==> src/rtl/dma_csr_pkg.sv <==
// Shared register map for the DMA CSR block: offsets, bit positions, decode helper.
package dma_csr_pkg;

  localparam int          CH_STRIDE     = 'h20;
  localparam int          OFF_W         = $clog2(CH_STRIDE);
  localparam int          IRQ_STAT_ADDR = 'h100;

  localparam logic [4:0]  OFF_CTRL = 5'h00;
  localparam logic [4:0]  OFF_SRC  = 5'h04;
  localparam logic [4:0]  OFF_DST  = 5'h08;
  localparam logic [4:0]  OFF_LEN  = 5'h0C;
  localparam logic [4:0]  OFF_STAT = 5'h10;

  localparam int          CTRL_EN_BIT    = 0;
  localparam int          CTRL_IE_BIT    = 1;
  localparam int          CTRL_START_BIT = 2;
  localparam int          STAT_BUSY_BIT  = 0;
  localparam int          STAT_DONE_BIT  = 1;

  localparam logic [31:0] UNMAPPED_RD = 32'hDEAD_BEEF;

  typedef enum logic [2:0] {
    REG_CTRL, REG_SRC, REG_DST, REG_LEN, REG_STAT, REG_NONE
  } reg_sel_e;

  function automatic reg_sel_e dec_off(input logic [4:0] off);
    case (off)
      OFF_CTRL: return REG_CTRL;
      OFF_SRC:  return REG_SRC;
      OFF_DST:  return REG_DST;
      OFF_LEN:  return REG_LEN;
      OFF_STAT: return REG_STAT;
      default:  return REG_NONE;
    endcase
  endfunction

endpackage

==> src/rtl/dma_csr_chan.sv <==
// One DMA channel: CTRL/SRC/DST/LEN/STATUS registers plus start-pulse and done capture.
module dma_csr_chan
  import dma_csr_pkg::*;
#(
  parameter int ADDR_W = 32,
  parameter int DATA_W = 32,
  parameter int LEN_W  = 16
) (
  input  logic              i_clk,
  input  logic              i_rst_n,
  input  logic [DATA_W-1:0] i_wdata,
  input  logic              i_wr_ctrl,
  input  logic              i_wr_src,
  input  logic              i_wr_dst,
  input  logic              i_wr_len,
  input  logic              i_wr_stat,
  input  logic              i_done,
  output logic [ADDR_W-1:0] o_src,
  output logic [ADDR_W-1:0] o_dst,
  output logic [LEN_W-1:0]  o_len,
  output logic              o_start,
  output logic              o_en,
  output logic              o_ie,
  output logic              o_busy,
  output logic              o_done,
  output logic              o_irq
);

  logic [ADDR_W-1:0] r_src, r_dst;
  logic [LEN_W-1:0]  r_len;
  logic              r_en, r_ie, r_busy, r_done, r_start;
  logic              w_start;
  logic              w_unused_wdata;

  // START qualifies on the EN value being written, not the old one
  assign w_start = i_wr_ctrl & i_wdata[CTRL_START_BIT] & i_wdata[CTRL_EN_BIT] & ~r_busy;
  assign w_unused_wdata = ^i_wdata;

  always_ff @(posedge i_clk or negedge i_rst_n) begin
    if (!i_rst_n) begin
      r_src   <= '0;
      r_dst   <= '0;
      r_len   <= '0;
      r_en    <= 1'b0;
      r_ie    <= 1'b0;
      r_busy  <= 1'b0;
      r_done  <= 1'b0;
      r_start <= 1'b0;
    end else begin
      r_start <= w_start;
      if (i_wr_ctrl) begin
        r_en <= i_wdata[CTRL_EN_BIT];
        r_ie <= i_wdata[CTRL_IE_BIT];
      end
      if (i_wr_src) r_src <= i_wdata[ADDR_W-1:0];
      if (i_wr_dst) r_dst <= i_wdata[ADDR_W-1:0];
      if (i_wr_len) r_len <= i_wdata[LEN_W-1:0];
      if (w_start)     r_busy <= 1'b1;
      else if (i_done) r_busy <= 1'b0;
      // a completion in the same cycle as the W1C wins so no event is lost
      if (i_done)                                      r_done <= 1'b1;
      else if (i_wr_stat && i_wdata[STAT_DONE_BIT])    r_done <= 1'b0;
    end
  end

  assign o_src   = r_src;
  assign o_dst   = r_dst;
  assign o_len   = r_len;
  assign o_start = r_start;
  assign o_en    = r_en;
  assign o_ie    = r_ie;
  assign o_busy  = r_busy;
  assign o_done  = r_done;
  assign o_irq   = r_done & r_ie;

endmodule

==> src/rtl/dma_csr_regs.sv <==
// DMA CSR block: bus decode, per-channel register array, read-data register and irq.
// Optional DMA_CSR_ERR_EN adds o_bus_err and a non-zero pattern for unmapped reads.
module dma_csr_regs
  import dma_csr_pkg::*;
#(
  parameter int NUM_CH = 4,
  parameter int ADDR_W = 32,
  parameter int DATA_W = 32,
  parameter int LEN_W  = 16
) (
  input  logic                          i_clk,
  input  logic                          i_rst_n,
  input  logic [ADDR_W-1:0]             i_addr,
  input  logic                          i_wr_en,
  input  logic                          i_rd_en,
  input  logic [DATA_W-1:0]             i_wdata,
  output logic [DATA_W-1:0]             o_rdata,
  output logic                          o_rvalid,
  output logic [NUM_CH-1:0][ADDR_W-1:0] o_ch_src,
  output logic [NUM_CH-1:0][ADDR_W-1:0] o_ch_dst,
  output logic [NUM_CH-1:0][LEN_W-1:0]  o_ch_len,
  output logic [NUM_CH-1:0]             o_ch_start,
  input  logic [NUM_CH-1:0]             i_ch_done,
  output logic                          o_irq
`ifdef DMA_CSR_ERR_EN
  , output logic                        o_bus_err
`endif
);

  logic [2:0]        w_ch;
  logic [4:0]        w_off;
  logic              w_ch_ok, w_irq_hit;
  reg_sel_e          w_reg;
  logic [NUM_CH-1:0] w_en, w_ie, w_busy, w_done, w_irq_stat, w_wr;
  logic [DATA_W-1:0] w_rdata;
  logic [DATA_W-1:0] r_rdata;
  logic              r_rvalid, r_irq;
  logic              w_unused_addr;

  assign w_ch          = i_addr[OFF_W+2:OFF_W];
  assign w_off         = {i_addr[OFF_W-1:2], 2'b00};
  assign w_ch_ok       = (i_addr[ADDR_W-1:OFF_W+3] == '0) && (int'(w_ch) < NUM_CH);
  assign w_irq_hit     = ({i_addr[ADDR_W-1:2], 2'b00} == ADDR_W'(IRQ_STAT_ADDR));
  assign w_reg         = w_ch_ok ? dec_off(w_off) : REG_NONE;
  assign w_unused_addr = ^i_addr[1:0];

  for (genvar c = 0; c < NUM_CH; c++) begin : g_ch
    assign w_wr[c] = i_wr_en & w_ch_ok & (int'(w_ch) == c);
    dma_csr_chan #(.ADDR_W(ADDR_W), .DATA_W(DATA_W), .LEN_W(LEN_W)) u_chan (
      .i_clk     (i_clk),
      .i_rst_n   (i_rst_n),
      .i_wdata   (i_wdata),
      .i_wr_ctrl (w_wr[c] & (w_reg == REG_CTRL)),
      .i_wr_src  (w_wr[c] & (w_reg == REG_SRC)),
      .i_wr_dst  (w_wr[c] & (w_reg == REG_DST)),
      .i_wr_len  (w_wr[c] & (w_reg == REG_LEN)),
      .i_wr_stat (w_wr[c] & (w_reg == REG_STAT)),
      .i_done    (i_ch_done[c]),
      .o_src     (o_ch_src[c]),
      .o_dst     (o_ch_dst[c]),
      .o_len     (o_ch_len[c]),
      .o_start   (o_ch_start[c]),
      .o_en      (w_en[c]),
      .o_ie      (w_ie[c]),
      .o_busy    (w_busy[c]),
      .o_done    (w_done[c]),
      .o_irq     (w_irq_stat[c])
    );
  end

`ifdef DMA_CSR_ERR_EN
  logic w_mapped;
  logic r_bus_err;
  assign w_mapped = w_irq_hit | (w_reg != REG_NONE);
`endif

  // read mux samples pre-write state, so a same-cycle write+read returns the old value
  always_comb begin
    w_rdata = '0;
    if (w_irq_hit) begin
      w_rdata[NUM_CH-1:0] = w_irq_stat;
    end else begin
      for (int c = 0; c < NUM_CH; c++) begin
        if (w_ch_ok && int'(w_ch) == c) begin
          case (w_reg)
            REG_CTRL: begin
              w_rdata[CTRL_EN_BIT] = w_en[c];
              w_rdata[CTRL_IE_BIT] = w_ie[c];
            end
            REG_SRC:  w_rdata[ADDR_W-1:0] = o_ch_src[c];
            REG_DST:  w_rdata[ADDR_W-1:0] = o_ch_dst[c];
            REG_LEN:  w_rdata[LEN_W-1:0]  = o_ch_len[c];
            REG_STAT: begin
              w_rdata[STAT_BUSY_BIT] = w_busy[c];
              w_rdata[STAT_DONE_BIT] = w_done[c];
            end
            default: ;
          endcase
        end
      end
    end
`ifdef DMA_CSR_ERR_EN
    if (!w_mapped) w_rdata = DATA_W'(UNMAPPED_RD);
`endif
  end

  always_ff @(posedge i_clk or negedge i_rst_n) begin
    if (!i_rst_n) begin
      r_rdata  <= '0;
      r_rvalid <= 1'b0;
      r_irq    <= 1'b0;
    end else begin
      r_rvalid <= i_rd_en;
      if (i_rd_en) r_rdata <= w_rdata;
      r_irq <= |w_irq_stat;
    end
  end

`ifdef DMA_CSR_ERR_EN
  always_ff @(posedge i_clk or negedge i_rst_n) begin
    if (!i_rst_n) r_bus_err <= 1'b0;
    else          r_bus_err <= (i_rd_en | i_wr_en) & ~w_mapped;
  end
  assign o_bus_err = r_bus_err;
`endif

  assign o_rdata  = r_rdata;
  assign o_rvalid = r_rvalid;
  assign o_irq    = r_irq;

endmodule

==> config.mk <==
export PLATFORM = ihp-sg13g2
export DESIGN_NAME = dma_csr_regs
export DESIGN_NICKNAME = d
export VERILOG_FILES = /design/src/rtl/dma_csr_pkg.sv /design/src/rtl/dma_csr_chan.sv /design/src/rtl/dma_csr_regs.sv
export SDC_FILE = /design/constraint.sdc
export NUM_CORES = 1
export LEC_CHECK = 0
export BUFFER_PORTS_ARGS = -buffer_cell sg13g2_buf_4
export CAP_MARGIN = 20
export CORE_MARGIN = 20
export CORE_UTILIZATION = 49
export DETAILED_ROUTE_END_ITERATION = 16
export GPL_TIMING_DRIVEN = 1
export PLACE_DENSITY = 0.78
export SLEW_MARGIN = 20
export SYNTH_ARGS = -nofsm -noshare
export SYNTH_HDL_FRONTEND = slang
export SYNTH_HIERARCHICAL = 1
export SYNTH_SLANG_ARGS = --single-unit
export TNS_END_PERCENT = 50
==> constraint.sdc <==
create_clock -name i_clk -period 2.05 [get_ports i_clk]
set_input_delay 0.41 -clock i_clk [delete_from_list [all_inputs] [get_ports i_clk]]
set_output_delay 0.41 -clock i_clk [all_outputs]
set_load 0.05 [all_outputs]
# Word-level counts from Yosys, hierarchy flattened
# Cells that the tools add are included.
[totals] ff_bits=374 latchBits=0 ram_bits=0 mem_bits_ro=0 elab_cells=152 memories=0
[classes] add_sub_neg=0 n_mul=0 div_mod_pow=0 n_lt_le_gt_ge=1 eq_ne=12 shifts=0 muxes=37 n_bitwise=45 reduce_logical=22
[op_table] op="14-bit case mux with 3 select lines" n=4
[op_table] op="32-bit two-way mux" n=5
[op_table] op="16-bit case mux with 2 select lines" n=4
[op_table] op="1-bit bitwise AND" n=41
[op_table] op="2-bit case mux with 5 select lines" n=4
[op_table] op="30-bit by 7-bit equality test with 1-bit output (second input constant)" n=1
[op_table] op="28-bit two-way mux" n=1
[op_table] op="24-bit zero test" n=1
[op_table] op="1-bit two-way mux" n=16
[op_table] op="2-bit nonzero test" n=8
[op_table] op="3-bit by 2-bit equality test with 1-bit output (second input constant)" n=5
[op_table] op="3-bit case mux with 5 select lines" n=1
[op_table] op="3-bit equality test (second input constant)" n=4
[op_table] op="1-bit logical AND" n=9
[op_table] op="3-bit by 1-bit equality test with 1-bit output (second input constant)" n=2
[op_table] op="3-bit zero test" n=2
[op_table] op="5-bit zero test" n=1
[op_table] op="4-bit two-way mux" n=1
[op_table] op="1-bit NOT" n=4
[op_table] op="4-bit OR reduction" n=1
[op_table] op="3-bit less-than comparator (second input constant)" n=1
[op_table] op="3-bit two-way mux" n=1

# Logic depth before layout (Yosys ltp)
# Gate-level depths: netlist of the first run.
[logic_depth] word_depth=14 ltp_mapped=11

# Hierarchy
# The synthesis of the first run kept the hierarchy.
[by_module_without_submodules] mod="dma_csr_chan" instances=4 cells_each=184 area_per_inst_um2=6176.2
[by_module_without_submodules] mod="dma_csr_regs" instances=1 cells_each=621 area_per_inst_um2=7314.9

# Worst setup path after synthesis of the first run
# OpenSTA, ideal clock, no wires.
[synth_path] path_kind="input port to flip-flop" startpoint="in i_addr[23]" endpoint="reg g_ch[1].u_chan.r_src[17]" arrival_ns=1.898 required_time_ns=1.926 slack_ns=0.029 path_stages=11 cell_sequence="nor4_1 > nand4_1 > buf_4 > nor3_2 > nand2_1 > buf_2 > buf_2 > nor3_1 > buf_16 > buf_16 > mux2_1"
[synth_via] elab_chain_cells=5
[synth_rtl] element="from (decl)" line="dma_csr_regs.sv:13" rtl="input logic [ADDR_W-1:0] i_addr,"
[synth_rtl] element="24-bit zero test (*)" line="dma_csr_regs.sv:42" rtl="assign w_ch_ok = (i_addr[ADDR_W-1:OFF_W+3] == '0) && (int'(w_ch) < NUM_CH);"
[synth_rtl] element="1-bit logical AND (*)" line="dma_csr_regs.sv:42"
[synth_rtl] element="3-bit two-way mux or 1-bit bitwise AND (tied branches)" line="dma_csr_regs.sv:44, dma_csr_regs.sv:48"
[synth_rtl] element="3-bit by 1-bit equality test with 1-bit output or 1-bit bitwise AND (tied branches)" line="dma_csr_regs.sv:54, dma_csr_regs.sv:48"
[synth_rtl] element="1-bit bitwise AND (*)" line="dma_csr_regs.sv:54" rtl=".i_wr_src (w_wr[c] & (w_reg == REG_SRC)),"
[synth_rtl] element="to (signal assigned)" line="dma_csr_chan.sv:55" rtl="if (i_wr_src) r_src <= i_wdata[ADDR_W-1:0];"
[synth_rtl] element="to (decl)" line="dma_csr_chan.sv:29" rtl="logic [ADDR_W-1:0] r_src, r_dst;"
# Every way passes the cells marked *; elsewhere a longest branch is shown, timed or not.
# A chain may end at the register's enable or synchronous reset.

# Final worst setup path of the first run
[layout_path] startpoint="in i_addr[27]" endpoint="reg r_rdata[13] (netlist: o_rdata[13])"
[layout_via] elab_chain_cells=14
[layout_rtl] element="24-bit zero test" line="dma_csr_regs.sv:42"
[layout_rtl] element="1-bit logical AND" line="dma_csr_regs.sv:42"
[layout_rtl] element="3-bit two-way mux" line="dma_csr_regs.sv:44" rtl="assign w_reg = w_ch_ok ? dec_off(w_off) : REG_NONE;"
[layout_rtl] element="3-bit by 2-bit equality test with 1-bit output or 3-bit by 1-bit equality test with 1-bit output (tied branches)" line="dma_csr_regs.sv:85" rtl="case (w_reg)"
[layout_rtl] element="14-bit case mux with 3 select lines" line="dma_csr_regs.sv:85"
[layout_rtl] element="32-bit two-way mux" line="dma_csr_regs.sv:84" rtl="if (w_ch_ok && int'(w_ch) == c) begin"
[layout_rtl] element="32-bit two-way mux" line="dma_csr_regs.sv:80" rtl="if (w_irq_hit) begin"
[layout_rtl] element="14-bit case mux with 3 select lines" line="dma_csr_regs.sv:85"
[layout_rtl] element="32-bit two-way mux" line="dma_csr_regs.sv:84"
[layout_rtl] element="14-bit case mux with 3 select lines" line="dma_csr_regs.sv:85"
[layout_rtl] element="32-bit two-way mux" line="dma_csr_regs.sv:84"
[layout_rtl] element="14-bit case mux with 3 select lines" line="dma_csr_regs.sv:85"
[layout_rtl] element="32-bit two-way mux" line="dma_csr_regs.sv:84"
[layout_rtl] element="28-bit two-way mux (*)" line="dma_csr_regs.sv:80"
[layout_rtl] element="to (signal assigned)" line="dma_csr_regs.sv:114" rtl="if (i_rd_en) r_rdata <= w_rdata;"
[layout_rtl] element="to (decl)" line="dma_csr_regs.sv:36" rtl="logic [DATA_W-1:0] r_rdata;"
# Every way passes the cells marked *; elsewhere a longest branch is shown, timed or not. The select of a mux whose other input is x is not followed.

==> results.cfg, run 1 <==
[yosys]
synth-seq-cells = 374
ys_types = 30
synth_comb_area_leader = multiplexers
syn_avg_cell_area_sq_um = 23.6
netlist_instances = 1357
synthMuxAreaShare = 0.205
synth_compound_area_frac = 0.0770
seq_area_frac_synth = 0.572
synthSimpleGateAreaFrac = 0.0663
yosysWarnings = 7
syn-num-nets = 1429
synthesis.area_sq_um = 32000
synth-xor-area-share = 0

[clocking]
cts_tree = done
postCtsResizedCells = 0
root_buffer = buf_8
cts_sinks = 374
clk_latency_ns = 0.33
htree_levels = 3
cts_buffers = 56
clkTransAtPathRegs_ns = 0.03
cts_max_path_buffers = 3
postCtsSetupBuffers = 0
hold_buffers = 0

[placed_design]
hpwl_um = 69700
io_buffers = 427
dp_cells = 1969
gp_congestion = 0.605
post-place-ws_ns = -0.145

[finish]
syn2layout_area_growth_pct = 30.1
layout.nets = 2099
diodes = 0
mostFrequentLayoutCells = 442 x buf_4, 374 x dfrbpq_1, 345 x mux2_1
stdcell_count = 2027
layout_commonest_cell = buf_4
drive_gt1_frac = 0.309

[status]
outcome = finished clean

[pwr]
power_per_cell_area_nw_per_um2 = 390
vdd_drop_max_mv = 4.60
power_leakage_uw = 1.79
total_power_uw = 16300

[sta]
min_period_ns = 1.93
min_period_over_period = 0.943
finalHoldWorstSlack_ns = 0.247
max_freq_mhz = 517
slew-limit-headroom = 0.882
setup_viol = 0
drv_fanout = 0
tightest_slew_ns = 0.296
finClkSkew_ns = 0.00792
rsz0062_at_grt = no
layout_setup_ws_ns = 0.117
hold_viol = 0
maxSlewViolCount = 0

[routing]
via_per_inst = 6.83
num_vias = 13800
dr.pass1.iters = 5
wl_per_cell_um = 43.5
drt_wl_total_um = 88200
drtIter0Drc = 1066
ant_nets = 0
drcViolationCount = 0

[global_route]
antenna_found_initial = 0
grt_max_degree = 9
grtUsageTotal = 0.128
grt_pass1_vias = 14300
grt_overflow = 0
grt_pass1_wl_um = 126000

[floorplanning]
io_pins = 430
die_x_um = 296
fp.dieH_um = 296
initial_core_util = 0.503
nWellTaps = 0
dieArea_sq_um = 87400
core_sq_um = 63700
fp-row-count = 66

[critical_path]
crit_arrival_ns = 2.13
cp-end-kind = flop
reg2regPathDepth = 7
worst_setup_path_start_kind = primary input
crit_type = in -> reg
cp_max_fo = 8
worstPathRequired_ns = 2.25

[hold_path]
hold-path-cell-count = 2
hold_path_class = in -> reg

[job]
maxCapViolations = 0
Yosys cell counts:
master | instances | share of area
a22oi_1 | 116 | 0.039
a21o_1 | 8 | 0.0032
nor4_1 | 32 | 0.011
nand3_1 | 11 | 0.0031
nor2_1 | 84 | 0.019
nor3_1 | 9 | 0.0025
buf_2 | 28 | 0.0079
nor2b_1 | 6 | 0.0017
nand2b_1 | 9 | 0.0025
or4_1 | 1 | 0.00045
nand3b_1 | 1 | 0.00040
buf_8 | 1 | 0.00074
nand4_1 | 8 | 0.0027
nand2_1 | 71 | 0.016
buf_4 | 3 | 0.0014
mux2_1 | 345 | 0.20
o21ai_1 | 22 | 0.0062
buf_16 | 40 | 0.057
and4_1 | 1 | 0.00045
buf_1 | 31 | 0.0070
a221oi_1 | 15 | 0.0068
dfrbpq_1 | 374 | 0.57
mux2_2 | 16 | 0.010
a21oi_1 | 76 | 0.022
nor3_2 | 1 | 0.00051
nor4_2 | 2 | 0.0014
or2_1 | 1 | 0.00028
and3_1 | 2 | 0.00079
inv_1 | 31 | 0.0053
and2_1 | 12 | 0.0034
flip-flops by register name, indices dropped and copies added (netlist names):
name,count
g_ch.u_chan/o_dst,128
g_ch.u_chan/o_src,128
g_ch.u_chan/o_len,64
o_rdata,32
g_ch.u_chan/o_busy,4
g_ch.u_chan/o_done,4
g_ch.u_chan/o_en,4
g_ch.u_chan/o_ie,4
g_ch.u_chan/o_start,4
o_irq,1
o_rvalid,1
stage by stage:
| step | util | cell area [sq um] | setup TNS, ns |
|---|---|---|---|
| after detailed placement | 0.617 | 39300 | -7.88 |
| after floorplan | - | 32000 | 0 |
| final | 0.654 | 41700 | 0 |
| after CTS | 0.654 | 41700 | 0 |
| after global routing | 0.654 | 41700 | 0 |
| after global placement | 0.617 | 39300 | -4.94 |
routing by layer:
metal	vias to the layer above	GRT usage	routed length, um
Metal5	-	0.000505	162
Metal1	6589	-	-
Metal3	481	0.213	41300
Metal2	6755	0.306	43300
Metal4	14	0.00321	3480
power by group:
part	switching (uW)	internal (uW)	total [uW]
Sequential	20.4	9900	9920
Combinational	350	178	528
Clock	2100	3710	5810
final cells by class:
| type | instances | area, sq um |
|---|---|---|
| clock buffer | 57 | 2390 |
| inverter | 31 | 169 |
| multi-input combinational | 849 | 11200 |
| fill | 2759 | 22000 |
| timing repair buffer | 715 | 9610 |
| clock inverter | 1 | 7.26 |
| sequential | 374 | 18300 |
worst paths after layout:
kind | start | endpoint | slack [ns]
min in group asynchronous | i_rst_n | g_ch[3].u_chan/o_dst[18]$_DFFE_PN0P_ | 0.32
max in group asynchronous | i_rst_n | g_ch[0].u_chan/o_dst[16]$_DFFE_PN0P_ | 1.00
min reg2reg | g_ch[2].u_chan/o_busy$_DFFE_PN0P_ | g_ch[2].u_chan/o_start$_DFF_PN0_ | 0.29
max | i_addr[27] | o_rdata[13]$_DFFE_PN0P_ | 0.12
min | i_ch_done[0] | g_ch[0].u_chan/o_done$_DFFE_PN0P_ | 0.25
max reg2reg | g_ch[1].u_chan/o_src[0]$_DFFE_PN0P_ | o_rdata[0]$_DFFE_PN0P_ | 0.96
cells by family (layout without fill, tap and decap cells):
logic type / after synthesis / after routing
muxes: 361 / 361
and+or+nand+nor: 251 / 251
DFF: 374 / 374
AOI/OAI and AO/OA: 237 / 237
buffers and inverters: 134 / 804
worst max-delay path, stage by stage:
cell     delay (ns)
buf_4          0.06
nor4_1         0.21
nand2_1        0.11
buf_4          0.10
buf_2          0.12
nor4_1         0.23
buf_2          0.19
buf_8          0.11
buf_1          0.18
a22oi_1        0.13
a21oi_1        0.12
nor4_1         0.08
a21oi_1        0.08
(Power assumes the default switching activity.)
==> run 2, diff against run 1 <==
CTS_CLUSTER_DIAMETER = 40   (was not set)
RECOVER_POWER = 100   (was not set)
==> results.cfg, run 2 (synthesis results as in run 1) <==
[routing]
drcViolationCount = 0
drt_wl_total_um = 90000
ant_nets = 0
wl_metal3_um = 42200
topRoutingLayerUsed = Metal5
metal4_wirelength_um = 4400
drtIter0Drc = 1095
dr.pass1.iters = 5
via_per_inst = 6.81
num_vias = 14200
wl_per_cell_um = 43.1
wl_metal2_um = 43300

[clocking]
cts_max_path_buffers = 3
postCtsSetupBuffers = 0
cts_buffers = 81
hold_buffers = 0
clk_latency_ns = 0.38
cts_sinks = 374
htree_levels = 4
clkTransAtPathRegs_ns = 0.02
root_buffer = buf_8
postCtsResizedCells = 0
cts_tree = done

[floorplanning]
initial_core_util = 0.503
dieArea_sq_um = 87400
fp-row-count = 66
fp.dieH_um = 296
nWellTaps = 0
io_pins = 430
die_x_um = 296
core_sq_um = 63700

[pwr]
vdd_drop_max_mv = 14.2
total_power_uw = 19500
power_per_cell_area_nw_per_um2 = 484
power_leakage_uw = 1.80

[global_route]
antenna_found_initial = 0
grt_pass1_wl_um = 128000
grt_pass1_vias = 14500
grtUsageTotal = 0.130
grt_overflow = 0
grt_max_degree = 17

[critical_path]
crit_arrival_ns = 2.23
rr_endpoint = o_rdata[1]$_DFFE_PN0P_
worst_setup_path_start_kind = primary input
r2r-start = g_ch[0].u_chan/o_src[1]$_DFFE_PN0P_
reg2regPathDepth = 7
reg2reg_setup_slack_ns = 0.97
cp-end-kind = flop
worstPathRequired_ns = 2.30
cp_max_fo = 8
crit_type = in -> reg

[hold_path]
hold_path_end = g_ch[1].u_chan/o_done$_DFFE_PN0P_
hold-path-cell-count = 2
hold_path_class = in -> reg
hp-start = i_ch_done[1]

[sta]
slew-limit-headroom = 0.859
min_period_over_period = 0.962
finClkSkew_ns = 0.00694
max_freq_mhz = 507
finalHoldWorstSlack_ns = 0.191
drv_fanout = 1
min_period_ns = 1.97
tightest_slew_ns = 0.354
setup_viol = 0
hold_viol = 0
rsz0062_at_grt = no
maxSlewViolCount = 0

[placed_design]
gp_congestion = 0.605
hpwl_um = 69700
dp_cells = 1969
io_buffers = 427

[finish]
syn2layout_area_growth_pct = 25.7
drive_gt1_frac = 0.128
mostFrequentLayoutCells = 578 x buf_1, 374 x dfrbpq_1, 345 x mux2_1
layout_commonest_cell = buf_1
diodes = 0
stdcell_count = 2088
layout.nets = 2124

[status]
violations = fanout limit
outcome = complete, but fails checks

[job]
maxCapViolations = 0
==> run 2: cell count changes in the layout (fill, tap and decap cells not counted), sizes merged <==
cell  change
buf      +36
inv      +25
==> run 2: layer usage <==
layer,up-vias,track usage
Metal4,12,0.00759
Metal5,-,0
Metal1,6676,-
Metal3,570,0.216
Metal2,6966,0.308
==> run 2: area by class of cell <==
| cell class | instances | area, sq um |
|---|---|---|
| fill | 2973 | 23400 |
| sequential | 374 | 18300 |
| multi-input combinational | 849 | 11200 |
| timing repair buffer | 715 | 6360 |
| clock buffer | 93 | 4040 |
| clock inverter | 26 | 198 |
| inverter | 31 | 169 |
==> run 2: worst max-delay path: stages <==
cell	delay (ns)
buf_4	0.06
nor4_1	0.21
nand2_1	0.10
buf_4	0.10
buf_2	0.12
nor4_1	0.23
buf_2	0.19
buf_8	0.11
buf_1	0.20
a22oi_1	0.14
a21oi_1	0.15
nor4_1	0.11
a21oi_1	0.08
==> run 2: report_power, final <==
group	internal (uW)	total [uW]	switching, uW
Sequential	9910	9930	18.0
Combinational	146	497	350
Clock	6360	9050	2680
==> run 2: worst max-delay path by stage <==
stage,from,to,slack (ns),depth (start not counted)
floorplan,i_addr[23],g_ch[1].u_chan/o_src[17]$_DFFE_PN0P_,0.03,11
CTS,i_addr[27],o_rdata[14]$_DFFE_PN0P_,0.17,13
finish,i_addr[27],o_rdata[14]$_DFFE_PN0P_,0.08,13
global route,i_addr[21],g_ch[2].u_chan/o_src[12]$_DFFE_PN0P_,0.02,11
global placement,i_addr[23],o_rdata[24]$_DFFE_PN0P_,-0.14,12
detailed placement,i_addr[27],o_rdata[5]$_DFFE_PN0P_,-0.15,13
==> run 2: per-stage QoR <==
step,setup TNS [ns],setup WS (ns),util,area [sq um]
detailed placement,-7.88,-0.145,0.617,39300
global placement,-4.94,-0.139,0.617,39300
CTS,0,0.169,0.683,43500
global route,0,0.0180,0.632,40300
finish,0,0.0782,0.632,40300
floorplan,0,0.0287,-,32000
==> run 3, diff against run 2 <==
SYNTH_HIERARCHICAL = not set   (was 1)
==> results.cfg, run 3 <==
[status]
outcome = complete, but fails checks
violations = fanout limit

[critical_path]
r2r-start = g_ch[1].u_chan.o_len[0]$_DFFE_PN0P_
worst_setup_path_start_kind = primary input
cp_max_fo = 7
crit_arrival_ns = 2.15
cp_top_family = simple AND/OR/NAND/NOR gates
reg2reg_setup_slack_ns = 1.13
cpPeakStageDelay_ns = 0.28
crit_buf_inv = 4
worstPathRequired_ns = 2.33
rr_endpoint = o_rdata[0]$_DFFE_PN0P_
reg2regPathDepth = 5
crit_slowest_cell = nor4_1
crit_type = in -> reg
cp-end-kind = flop
crit_chain = buf_4, nor4_1, nand4_1, buf_1, nor4_1, buf_1, nand2_1, buf_2, mux2_1

[global_route]
grt_pass1_wl_um = 129000
antenna_found_initial = 0
grtUsageTotal = 0.130
grt_pass1_vias = 15100
grt_max_degree = 17
grt_overflow = 0

[finish]
drive_gt1_frac = 0.117
fillers = 2826
stdcell_count = 2145
fin_area_sq_um = 41900
diodes = 0
mostFrequentLayoutCells = 599 x buf_1, 393 x mux2_1, 374 x dfrbpq_1
syn2layout_area_growth_pct = 30.6
layout.nets = 2164
layout_commonest_cell = buf_1

[clocking]
cts_sinks = 374
cts_max_path_buffers = 3
cts_tree = done
root_buffer = buf_8
hold_buffers = 0
clkTransAtPathRegs_ns = 0.02
cts_buffers = 83
htree_levels = 4
clk_latency_ns = 0.40
postCtsResizedCells = 0
postCtsSetupBuffers = 0

[pwr]
power_leakage_uw = 1.73
power_per_cell_area_nw_per_um2 = 501
total_power_uw = 21000
vdd_drop_max_mv = 8.59

[yosys]
syn_avg_cell_area_sq_um = 22.2
synthTopCellsByArea = dfrbpq_1 57%, mux2_1 22%, a22oi_1 4.3%
syn-num-nets = 1517
synth_common_cells = 393 x mux2_1, 374 x dfrbpq_1, 126 x a22oi_1
netlist.area_leader.share = 0.571
yosysMostFrequentCell = mux2_1
seq_area_frac_synth = 0.571
yosysWarnings = 1
synth-seq-cells = 374
synth_top_area_cell = dfrbpq_1
ys.flop_type = dfrbpq_1
netlist_instances = 1445
ys_types = 31
synthesis.area_sq_um = 32100

[floorplanning]
io_pins = 430
nWellTaps = 0
dieArea_sq_um = 87600
die_x_um = 296
fp-row-count = 66
core_sq_um = 63700
initial_core_util = 0.504
fp.dieH_um = 296

[hold_path]
hold_path_class = in -> reg
hp-start = i_ch_done[2]
hold-path-cell-count = 2
hold_path_end = g_ch[2].u_chan.o_done$_DFFE_PN0P_

[routing]
wl_per_cell_um = 41.8
num_vias = 14500
via_per_inst = 6.76
dr.pass1.iters = 5
drcViolationCount = 0
drt_wl_total_um = 89600
drtIter0Drc = 1007
ant_nets = 0

[placed_design]
gp_congestion = 0.639
hpwl_um = 70100
dp_cells = 2007
io_buffers = 427
place_area_sq_um = 39700
post-place-ws_ns = -0.0552

[sta]
min_period_ns = 1.88
max_freq_mhz = 532
setup_viol = 0
tightest_slew_ns = 0.473
rsz0062_at_grt = no
hold_viol = 0
maxSlewViolCount = 0
tns_ns = 0
slew-limit-headroom = 0.811
drv_fanout = 1
layout_setup_ws_ns = 0.171
min_period_over_period = 0.917
finClkSkew_ns = 0.00791

[job]
maxCapViolations = 0
==> run 3: report_power, final <==
part           internal [uW]  total (uW)  switching [uW]
Sequential              9910        9930            20.0
Clock                   7550       10400            2900
Combinational            191         612             421
==> run 3: cells by family (layout without fill, tap and decap cells) <==
kind of cell           count (synthesis)  count (layout)  synth area share
muxes                                401             401             0.232
AOI/OAI and AO/OA                    211             211            0.0725
buffers and inverters                251             951            0.0610
and+or+nand+nor                      208             208            0.0638
DFF                                  374             374             0.571
==> run 3: layer usage <==
| metal | wire length, um | vias up | track usage |
|---|---|---|---|
| Metal5 | 48 | - | 0 |
| Metal3 | 42900 | 537 | 0.219 |
| Metal2 | 42900 | 7039 | 0.305 |
| Metal4 | 3740 | 14 | 0.00607 |
| Metal1 | - | 6914 | - |
==> run 3: area by class of cell <==
cell class | count | area [sq um] | share of cell area
Clock buffer | 111 | 4820 | 0.115
Inverter | 100 | 544 | 0.0130
Clock inverter | 27 | 191 | 0.00454
Timing Repair Buffer | 713 | 6270 | 0.150
Multi-Input combinational cell | 820 | 11800 | 0.281
Sequential cell | 374 | 18300 | 0.437
==> run 3: worst max path at each step <==
stage	slack (ns)	depth (start not counted)	from	to
floorplan	0.29	8	i_addr[18]	g_ch[0].u_chan.o_src[10]$_DFFE_PN0P_
detailed placement	-0.06	9	i_addr[18]	g_ch[0].u_chan.o_len[4]$_DFFE_PN0P_
finish	0.17	9	i_addr[25]	g_ch[0].u_chan.o_len[0]$_DFFE_PN0P_
global route	0.12	10	i_addr[18]	g_ch[0].u_chan.o_dst[24]$_DFFE_PN0P_
global placement	-0.04	9	i_addr[18]	g_ch[0].u_chan.o_len[6]$_DFFE_PN0P_
CTS	0.35	9	i_addr[18]	g_ch[0].u_chan.o_len[0]$_DFFE_PN0P_
==> run 3: stage by stage <==
step	util	hold WS (ns)
2_1_floorplan	-	0.275
3_3_place_gp	0.624	0.292
3_5_place_dp	0.624	0.298
4_1_cts	0.702	0.0690
5_1_grt	0.658	0.137
6_report	0.658	0.186
